$ cat src/rtl/nand_sweep_tester_pkg.sv
// Shared types and constants for the 4-input NAND sweep tester.
// Vector width follows NUM_VECTORS; err_cnt is one bit wider so a full count of 16 fits.
package nand_sweep_tester_pkg;

    localparam int NUM_VECTORS = 16;
    localparam int VEC_W       = $clog2(NUM_VECTORS);
    localparam int ERR_W       = 5;

    typedef enum logic [1:0] {
        IDLE  = 2'd0,
        DRIVE = 2'd1,
        DONE  = 2'd2
    } state_t;

    // Golden response of a 4-input NAND for one input vector.
    function automatic logic nand_expect(input logic [VEC_W-1:0] v);
        return ~&v;
    endfunction

endpackage

$ cat src/rtl/nand_sweep_tester_hold_timer.sv
// Hold timer: counts cycles from 0 while clear is low and flags the last cycle of a hold.
// The count wraps through clear on expire, so a new hold starts from 0 on the next cycle.
module hold_timer #(
    parameter int HOLD_CYCLES = 50
) (
    input  logic clk,
    input  logic rst_n,
    input  logic clear,
    output logic expire
);

    localparam int CNT_W = $clog2(HOLD_CYCLES);

    logic [CNT_W-1:0] hold_cnt;

    always_ff @(posedge clk) begin
        if (!rst_n) begin
            hold_cnt <= '0;
        end else if (clear) begin
            hold_cnt <= '0;
        end else begin
            hold_cnt <= hold_cnt + CNT_W'(1);
        end
    end

    assign expire = (hold_cnt == CNT_W'(HOLD_CYCLES - 1));

endmodule

$ cat src/rtl/nand_sweep_tester.sv
// Sweeps all 16 input vectors into a 4-input NAND, holds each for HOLD_CYCLES,
// samples the response at the end of each hold and reports a mismatch map.
//
// state | meaning
// IDLE  | waiting for start; results from the last sweep are held
// DRIVE | vec driven on outA..outD, response checked at end of each hold
// DONE  | one-cycle completion; done pulses, pass/err_cnt/fail_vec are final
module nand_sweep_tester
    import nand_sweep_tester_pkg::*;
#(
    parameter int HOLD_CYCLES = 50
) (
    input  logic                   clk,
    input  logic                   rst_n,
    input  logic                   start,
    input  logic                   inG,
    output logic                   outA,
    output logic                   outB,
    output logic                   outC,
    output logic                   outD,
    output logic                   busy,
    output logic                   done,
    output logic                   pass,
    output logic [ERR_W-1:0]       err_cnt,
    output logic [NUM_VECTORS-1:0] fail_vec
);

    state_t                 state, state_nxt;
    logic [VEC_W-1:0]       vec, vec_nxt;
    logic [VEC_W-1:0]       drive, drive_nxt;
    logic [ERR_W-1:0]       err_nxt;
    logic [NUM_VECTORS-1:0] fail_nxt;
    logic                   pass_nxt, busy_nxt, done_nxt;
    logic                   expire, timer_clear, mismatch;

    assign timer_clear = (state != DRIVE) || expire;

    hold_timer #(
        .HOLD_CYCLES(HOLD_CYCLES)
    ) u_hold_timer (
        .clk   (clk),
        .rst_n (rst_n),
        .clear (timer_clear),
        .expire(expire)
    );

    assign mismatch = (inG != nand_expect(vec));

    always_comb begin
        state_nxt = state;
        vec_nxt   = vec;
        err_nxt   = err_cnt;
        fail_nxt  = fail_vec;
        pass_nxt  = pass;

        unique case (state)
            IDLE: begin
                if (start) begin
                    state_nxt = DRIVE;
                    vec_nxt   = '0;
                    err_nxt   = '0;
                    fail_nxt  = '0;
                end
            end
            DRIVE: begin
                if (expire) begin
                    if (mismatch) begin
                        err_nxt       = err_cnt + ERR_W'(1);
                        fail_nxt[vec] = 1'b1;
                    end
                    // pass is loaded together with the move to DONE so it is valid alongside done
                    if (vec == VEC_W'(NUM_VECTORS - 1)) begin
                        state_nxt = DONE;
                        pass_nxt  = (err_nxt == '0);
                    end else begin
                        vec_nxt = vec + VEC_W'(1);
                    end
                end
            end
            DONE: begin
                state_nxt = IDLE;
            end
            default: begin
                state_nxt = IDLE;
            end
        endcase

        // Outputs are registered from the next state so they line up with the state itself.
        busy_nxt  = (state_nxt != IDLE);
        done_nxt  = (state_nxt == DONE);
        drive_nxt = (state_nxt == DRIVE) ? vec_nxt : '0;
    end

    always_ff @(posedge clk) begin
        if (!rst_n) begin
            state    <= IDLE;
            vec      <= '0;
            drive    <= '0;
            busy     <= 1'b0;
            done     <= 1'b0;
            pass     <= 1'b0;
            err_cnt  <= '0;
            fail_vec <= '0;
        end else begin
            state    <= state_nxt;
            vec      <= vec_nxt;
            drive    <= drive_nxt;
            busy     <= busy_nxt;
            done     <= done_nxt;
            pass     <= pass_nxt;
            err_cnt  <= err_nxt;
            fail_vec <= fail_nxt;
        end
    end

    assign outA = drive[3];
    assign outB = drive[2];
    assign outC = drive[1];
    assign outD = drive[0];

endmodule

$ cat config.mk
export PLATFORM = ihp-sg13g2
export DESIGN_NAME = nand_sweep_tester
export DESIGN_NICKNAME = d
export VERILOG_FILES = /design/src/rtl/nand_sweep_tester_pkg.sv /design/src/rtl/nand_sweep_tester_hold_timer.sv /design/src/rtl/nand_sweep_tester.sv
export SDC_FILE = /design/constraint.sdc
export NUM_CORES = 1
export LEC_CHECK = 0
export BUFFER_PORTS_ARGS = -buffer_cell sg13g2_buf_2
export CAP_MARGIN = 30
export CORE_MARGIN = 20
export CORE_UTILIZATION = 40
export CTS_CLUSTER_SIZE = 4
export DETAILED_ROUTE_END_ITERATION = 8
export GPL_TIMING_DRIVEN = 1
export SLEW_MARGIN = 10
export SYNTH_ARGS = -nofsm -noshare
export SYNTH_HDL_FRONTEND = slang
export SYNTH_SLANG_ARGS = --single-unit
$ cat constraint.sdc
create_clock -name clk -period 1.3 [get_ports clk]
set_input_delay 0.195 -clock clk [delete_from_list [all_inputs] [get_ports clk]]
set_output_delay 0.195 -clock clk [all_outputs]
set_load 0.02 [all_outputs]
# ---- Yosys cells after proc, flatten, opt, wreduce, memory -nomap -nowiden
# Cells that the tools add are included.
dict set report word_totals {
  inputBits 4
  ff_bits 40
  word_cells 59
}
dict set report classes {
  n_reduce_logical 13
  n_eq_ne 10
  bitwise 2
  addsub 3
  n_lt_le_gt_ge 2
  n_mux 20
}
# op count
set op_table {}
lappend op_table {{16-bit 2-to-1 mux} 3}
lappend op_table {{16-bit one-hot mux with 2 select lines} 1}
lappend op_table {{5-bit 2-to-1 mux} 5}
lappend op_table {{16-bit OR} 1}
lappend op_table {{4-bit 2-to-1 mux} 3}
lappend op_table {{5-bit one-hot mux with 2 select lines} 1}
lappend op_table {{4-bit one-hot mux with 2 select lines} 1}
lappend op_table {{4-bit AND reduction} 2}
lappend op_table {{6-bit by 1-bit adder with 6-bit output, second input constant} 1}
lappend op_table {{6-bit == test, second input constant} 1}
lappend op_table {{2-bit 2-to-1 mux} 3}
lappend op_table {{2-bit inequality test, second input constant} 3}
lappend op_table {{3-bit AND reduction} 2}
lappend op_table {{5-bit by 1-bit adder with 5-bit output, second input constant} 1}
lappend op_table {{5-bit zero test} 1}
lappend op_table {{4-bit by 5-bit < comparator with 1-bit output, second input constant} 1}
lappend op_table {{4-bit by 1-bit adder with 4-bit output, second input constant} 1}
lappend op_table {{1-bit demux with 4-bit select} 1}
lappend op_table {{2-bit by 1-bit == test with 1-bit output, second input constant} 2}
lappend op_table {{4-bit == test, second input constant} 1}
lappend op_table {{4-bit by 1-bit >= comparator with 1-bit output, second input constant} 1}
lappend op_table {{2-bit one-hot mux with 2 select lines} 1}
lappend op_table {{2-bit nonzero test} 2}
lappend op_table {{2-bit == test, second input constant} 1}
lappend op_table {{other kinds (10)} 10}

# ---- Logic depth before layout (Yosys ltp)
# Gate-level depths: netlist (run 1).
dict set report depth {
  word_depth 8
  depth_mapped 6
}

# ---- Modules after synthesis
# Synthesis (run 1) repeated with hierarchy kept, for this count alone.
dict set report hier_totals {
  cells_unflattened 201
  area_unflattened_um2 3451.0
}
# module area_each_um2 cells_each n_inst
set modules_own_cells {}
lappend modules_own_cells {nand_sweep_tester 2939.3 173 1}
lappend modules_own_cells {hold_timer 511.7 28 1}

# ---- Least setup slack after synthesis (run 1)
# No wires, ideal clock.
dict set report synth_path {
  path_kind {register -> register}
  from {register vec[0]}
  to {register err_cnt[4]}
  required_ns 1.175
  n_path_buf 1
  arrival_ns 1.000
  path_slack_ns 0.174
  stages_incl_launch_ff 7
  setup_time_ns 0.125
  synth_period_minus_slack_ns 1.126
  cell_sequence {dfrbpq_1 > and4_1 > buf_2 > mux2_2 > nor3_2 > mux2_1 > a21oi_1}
}
dict set report synth_via {
  elab_chain_len 8
}
# element line
set synth_lines {}
lappend synth_lines {{start, declared} nand_sweep_tester.sv:29} ;# logic [VEC_W-1:0] vec, vec_nxt;
lappend synth_lines {{start signal, assigned} nand_sweep_tester.sv:106} ;# vec <= vec_nxt;
lappend synth_lines {{4-bit AND reduction} nand_sweep_tester_pkg.sv:17} ;# return ~&v;
lappend synth_lines {{1-bit zero test} nand_sweep_tester_pkg.sv:17}
lappend synth_lines {{1-bit inequality test} nand_sweep_tester.sv:47} ;# assign mismatch = (inG != nand_expect(vec));
lappend synth_lines {{5-bit 2-to-1 mux} nand_sweep_tester.sv:67} ;# if (mismatch) begin
lappend synth_lines {{5-bit 2-to-1 mux} nand_sweep_tester.sv:66} ;# if (expire) begin
lappend synth_lines {{5-bit 2-to-1 mux} nand_sweep_tester.sv:56} ;# unique case (state)
lappend synth_lines {{5-bit 2-to-1 mux} nand_sweep_tester.sv:66}
lappend synth_lines {{5-bit one-hot mux with 2 select lines} nand_sweep_tester.sv:56}
lappend synth_lines {{end signal, assigned} nand_sweep_tester.sv:111} ;# err_cnt <= err_nxt;
lappend synth_lines {{end, declared} nand_sweep_tester.sv:24} ;# output logic [ERR_W-1:0] err_cnt,
# No other way between the ends. The select of a mux whose other input is x is not followed.
# A chain may end at the register's enable or synchronous reset.

# ---- Final worst setup path (run 1)
dict set report layout_path {
  from {register state[0]}
  to {register fail_vec[8]}
}
dict set report layout_via {
  elab_chain_len 3
}
# element line
set layout_lines {}
lappend layout_lines {{start, declared} nand_sweep_tester.sv:28} ;# state_t state, state_nxt;
lappend layout_lines {{start signal, assigned} nand_sweep_tester.sv:105} ;# state <= state_nxt;
lappend layout_lines {{2-bit by 1-bit == test with 1-bit output or 2-bit zero test (tied branches)} nand_sweep_tester.sv:56}
lappend layout_lines {{2-bit inequality test (no line) or 2-bit nonzero test (tied branches)} -}
lappend layout_lines {{4-bit AND reduction (no line)} -}
lappend layout_lines {{end signal, assigned} nand_sweep_tester.sv:112} ;# fail_vec <= fail_nxt;
lappend layout_lines {{end, declared} nand_sweep_tester.sv:25} ;# output logic [NUM_VECTORS-1:0] fail_vec
# Parallel ways exist; a longest one is shown, timed or not.

==> qor.txt, run 1 <==
Hold WC Path Type: in2reg
Least-Margin Pin Slew: 0.279 ns
end of the worst register-to-register path: fail_vec[8]
DR DRC count: 0
period utilization: 93.0%
Die Area: 17,300 sq um
Post-synth top cells: dfrbpq_1 (39), nand2_1 (20), o21ai_1 (19), nor2_1 (16), a21oi_1 (15)
drt total wl: 5830 um
nets: 280
clock root cell: buf_4
RR Startpoint: state[0]
Finished Cell Area: 4100 sq um
clk_skew: 0.00356 ns
DR WL/cell: 21.2 um
area leader, netlist: dfrbpq_1
clock network power share: 23.6%
synth top area cells: dfrbpq_1 (57%), o21ai_1 (5.1%), nand2_1 (4.3%)
Top FF cell, synth: dfrbpq_1
CTS tree: done
Sw Share: 14.5%
GRT overflow: 0
Slew HR: 88.9%
placed wire-length estimate: 4530 um
Slew Limit Fails: 0
synthesized flop and latch total: 39
P_sw: 0.323 mW
Vias/cell: 5.40
Internal: 1.90 mW
# fillers: 486
max-fanout violation count: 0
status: completed
Critical Path Source Type: register
DRT Pass-1 Iters: 4
Worst Hold Launch: rst_n
sequential share of the synthesized area: 56.9%
I/O pins: 32
Yosys Warn Count: 1
Vias: 1,484
synthesized instance count: 189
hold buffers post-CTS: 0
crit path capture type: register
clk buf depth: 2
Reg power frac: 73.2%
combinational fraction of design power: 3.2%
antenna-violating nets left: 0
synth unique cells: 37
Starting Density: 42.4%
FP Rows: 23
Fin. Hold Viols: 0
P&R area growth vs syn: 21.9%
Tmin final: 1.21 ns
syn_area_per_cell: 17.8 sq um
static leakage: 249 nW
first-pass GRT wire length: 9380 um
top-count cell post-synth: dfrbpq_1
cell area after placement: 3930 sq um
Reg2Reg Setup Slack: 0.09 ns
clock latency on the worst-skew pair: 0.23 ns
clock-pin slew on the worst setup and hold paths: 0.04 ns
Port Buffers: 31
ANT cells: 0
clock net sink count: 39
max_cap viols: 0
share of cells above drive strength 1: 20.0%
vias in the first global route: 1,550
largest net degree at the start of global routing: 9
Die Height: 132 um
CTS Buf Count: 9
Hold Path Sink: u_hold_timer.hold_cnt[0]
initial antenna violation count: 0
Tap Cells: 0
worst reg-to-reg path cell count: 6
GP Congestion: 0.488
hold path depth: 3
Cell Pwr Density: 543 nW/um^2
H-tree depth: 3
Peak Freq: 827 MHz
RSZ-0062 raised after global routing: false
Req. time, crit path: 1.39 ns
Arrival @ worst endpoint: 1.30 ns
CP max FO: 6
Core ar.: 7930 sq um
top cell type's share of synthesized area: 56.9%
Worst Path Class, Setup: reg2reg
Iter 0 DRT Violations: 94
synthesized area: 3360 sq um
IR drop worst, VDD: 2710 uV
setup_tns: 0 ns
Total GRT Usage: 4.97%
Die X: 132 um
final setup violation count: 0
[registers in the layout, summed over array words and instances, names as in the netlist]
name                   count
busy                       1
done                       1
u_hold_timer.hold_cnt      6
drive                      4
err_cnt                    5
pass                       1
vec                        4
fail_vec                  16
state                      1
[how the worst max path moves through the flow]
stage | from | to | slack (ns) | cells past startpoint
floorplan | vec[0] | err_cnt[4] | 0.17 | 6
global placement | state[0] | pass | 0.13 | 6
detailed placement | state[0] | fail_vec[8] | 0.10 | 6
CTS | state[0] | fail_vec[8] | 0.09 | 6
global route | state[0] | fail_vec[8] | 0.007 | 6
finish | state[0] | fail_vec[8] | 0.09 | 6
[timing repair]
action,in CTS,in global routing
resized for setup,0,1
setup endpoints to repair,0,3
setup buffers,0,4
[cells in the final DEF, fill, tap and decap left out]
| cell type | instances |
|---|---|
| a21o_1 | 3 |
| nand3b_1 | 2 |
| nor4_1 | 2 |
| and2_1 | 3 |
| buf_1 | 10 |
| or2_1 | 2 |
| mux2_1 | 2 |
| dfrbpq_1 | 39 |
| buf_2 | 32 |
| a221oi_1 | 1 |
| nand2_1 | 20 |
| nand4_1 | 2 |
| and2_2 | 1 |
| xor2_1 | 3 |
| nand3_1 | 7 |
| or3_1 | 1 |
| xnor2_1 | 5 |
| o21ai_1 | 19 |
| nor3_1 | 5 |
| nand2b_1 | 7 |
| nor3_2 | 2 |
| tiehi | 39 |
| nor2b_1 | 3 |
| and3_2 | 1 |
| nor2_2 | 2 |
| or4_1 | 1 |
| a22oi_1 | 2 |
| a21oi_1 | 15 |
| nand2_2 | 3 |
| nand2b_2 | 1 |
| inv_1 | 9 |
| and4_1 | 2 |
| nor2_1 | 16 |
| nor2b_2 | 2 |
| mux2_2 | 1 |
| nor4_2 | 1 |
| buf_4 | 9 |
[per-layer routing]
layer | track usage (%) | share of wire, % | vias up | routed length, um
Metal5 | 0 | 0.14 | - | 8
Metal4 | 0.108 | 2.2 | 2 | 129
Metal3 | 8.26 | 46 | 22 | 2700
Metal2 | 12.0 | 51 | 649 | 2990
Metal1 | - | - | 811 | -
[per-stage QoR]
step / power [mW] / hold WS [ns] / util [%] / std cells / setup WS, ns
floorplan: 1.69 / 0.268 / - / 227 / 0.174
detailed placement: 1.71 / 0.278 / 49.5 / 261 / 0.103
CTS: 2.24 / 0.246 / 51.3 / 271 / 0.0852
global placement: 1.71 / 0.275 / 49.5 / 261 / 0.128
global route: 2.29 / 0.254 / 51.6 / 275 / 0.00712
finish: 2.22 / 0.243 / 51.6 / 275 / 0.0911
[power by group through the flow]
stage | clock (mW) | combinational [mW] | sequential [mW]
finish | 0.525 | 0.0702 | 1.63
global route | 0.586 | 0.0801 | 1.63
CTS | 0.546 | 0.0659 | 1.63
detailed placement | 0 | 0.0656 | 1.65
global placement | 0 | 0.0660 | 1.65
floorplan | 0 | 0.0435 | 1.65
[worst max-delay path, stage by stage (launching register included)]
cell and delay (ns):
dfrbpq_1 0.23, nor2b_2 0.19, nand4_1 0.16, buf_1 0.13, nor3_2 0.14, nand2b_2 0.11, o21ai_1 0.12
[kinds of logic (layout without fill, tap and decap cells)]
group | Yosys count | after routing | share of synthesized area (%)
buffers and inverters | 12 | 60 | 2.48
and+or+nand+nor | 86 | 86 | 23.9
other | 1 | 39 | 0.216
AOI/OAI and AO/OA | 40 | 40 | 11.4
xor gates and xnor gates | 8 | 8 | 3.46
muxes | 3 | 3 | 1.67
DFF | 39 | 39 | 56.9
[final cells by class]
type	count	area [sq um]	share of cell area (%)
repair buffers	42	363	8.86
multi-input cells	137	1360	33.2
clock buffers	9	131	3.19
tie cells	39	283	6.91
clock inverters	1	5.44	0.133
flip-flops and latches	39	1910	46.7
inverters	8	43.5	1.06
Note: power is estimated with default switching activity, not from simulation.
==> run 2, diff against run 1 <==
==> constraint.sdc (replaced) <==
create_clock -name clk -period 1.2 [get_ports clk]
set_input_delay 0.18 -clock clk [delete_from_list [all_inputs] [get_ports clk]]
set_output_delay 0.18 -clock clk [all_outputs]
set_load 0.02 [all_outputs]
==> run 2 against run 1 <==
Compared with the run above: via count about the same; die area unchanged; critical endpoint unchanged; clock skew up 0.00065 ns.
==> qor.txt, run 2 (synthesis gave the netlist of run 1 again) <==
multi-input logic area: 1360 sq um
WP depth: 6
Port Buffers: 31
# fillers: 475
H-tree depth: 3
placed wire-length estimate: 4500 um
final setup violation count: 0
static leakage: 249 nW
antenna-violating nets left: 0
Total GRT Usage: 4.81%
status: completed
worst reg-to-reg path cell count: 6
Vias: 1,483
Slew Limit Fails: 0
Die Height: 132 um
IR drop worst, VDD: 5380 uV
drt total wl: 5700 um
Tmin final: 1.10 ns
CTS tree: done
largest reg by FF count: fail_vec
max-fanout violation count: 0
period utilization: 91.6%
Cell Pwr Density: 577 nW/um^2
Iter 0 DRT Violations: 62
DR DRC count: 0
CP top delay family: simple AND/OR/NAND/NOR gates
CTS Buf Count: 9
Die Area: 17,300 sq um
clk_skew: 0.00421 ns
Hold WC Path Type: in2reg
CP max FO: 5
Tap Cells: 0
Reg area: 1920 sq um
commonest non-fill, non-tap cells in the layout: tiehi (39), dfrbpq_1 (34), buf_2 (32)
GRT overflow: 0
peak per-stage delay on the critical path: 0.21 ns
nets: 286
FP Rows: 23
P&R area growth vs syn: 23.4%
crit path capture type: register
I/O pins: 32
DR WL/cell: 20.3 um
Fin. Hold Viols: 0
first-pass GRT wire length: 9140 um
slowest CP cell: dfrbpq_2
Starting Density: 42.4%
clk buf depth: 2
Worst Path Class, Setup: reg2reg
hold path depth: 3
largest net degree at the start of global routing: 9
Arrival @ worst endpoint: 1.19 ns
ANT cells: 0
critical path, cell by cell: nor2b_2 -> nand4_1 -> buf_1 -> nor3_2 -> nand2b_2 -> o21ai_1
PnR Total Power: 2.39 mW
most common cell after layout, fill and taps aside: tiehi
Critical Path Source Type: register
clock net sink count: 39
vias in the first global route: 1,549
share of cells above drive strength 1: 21.4%
clock root cell: buf_4
Core ar.: 7930 sq um
clock-pin slew on the worst setup and hold paths: 0.04 ns
CP bufs+invs: 1
Least-Margin Pin Slew: 0.279 ns
Largest register FFs: 16
initial antenna violation count: 0
Die X: 132 um
DRT Pass-1 Iters: 4
Util after Layout: 52.3%
hold buffers post-CTS: 0
max_cap viols: 0
Top Registers: fail_vec (16), u_hold_timer.hold_cnt (6), err_cnt (5)
GP Congestion: 0.495
Req. time, crit path: 1.29 ns
Slew HR: 88.9%
Peak Freq: 910 MHz
Vias/cell: 5.28
clock latency on the worst-skew pair: 0.22 ns
## run 2: changes by cell type in the layout (fill, tap and decap cells not counted)
cell      change
dfrbpq_2      +5
buf_1         +6
dfrbpq_1      -5
## run 2: what timing repair did
action | CTS | global route
endpoints found under the setup margin | 0 | 16
setup buffers | 0 | 3
endpoints found under the hold margin | 0 | 0
gates resized for setup | 0 | 6
## run 2: cell type report
cell class	instances	share of cell area [%]
repair buffers	48	9.80
clock buffers	9	3.15
tie cells	39	6.82
inverters	8	1.05
clock inverters	1	0.131
flip-flops and latches	39	46.3
multi-input cells	137	32.8
## run 2: through the flow
step	hold slack (ns)	instances	area (sq um)	TNS, ns	setup slack [ns]
2_1_floorplan	0.262	227	3640	0	0.0744
3_3_place_gp	0.274	268	3980	0	0.0912
3_5_place_dp	0.277	268	3980	0	0.0643
4_1_cts	0.134	278	4120	0	0.0399
5_1_grt	0.133	281	4150	-0.00318	-0.00318
6_report	0.146	281	4150	0	0.101
## run 2: tightest hold or removal path, delay by kind of cell
family | cells | cell delay, ns
compound gates | 1 | 0.03
buf+inv | 1 | 0.09
simple gates | 1 | 0.04
## run 2: worst paths after layout
path	startpoint	to	slack, ns
setup / recovery	state[0]	fail_vec[8]	0.10
hold / removal	rst_n	err_cnt[2]	0.15
setup reg to reg	state[0]	fail_vec[8]	0.10
hold reg to reg	u_hold_timer.hold_cnt[0]	u_hold_timer.hold_cnt[0]	0.28
## run 2: per-layer routing
layer   vias to the layer above  global-route usage, %  wire length [um]
Metal3                       15                   8.10              2710
Metal1                      827                      -                 -
Metal4                        0                      0                43
Metal2                      641                   11.5              2950
Metal5                        -                      0                 0
## run 2: power by group
part	switching, mW	total [mW]	internal, mW
Clock	0.272	0.549	0.277
Sequential	0.00321	1.77	1.76
Combinational	0.0541	0.0759	0.0218
Total	0.329	2.39	2.06
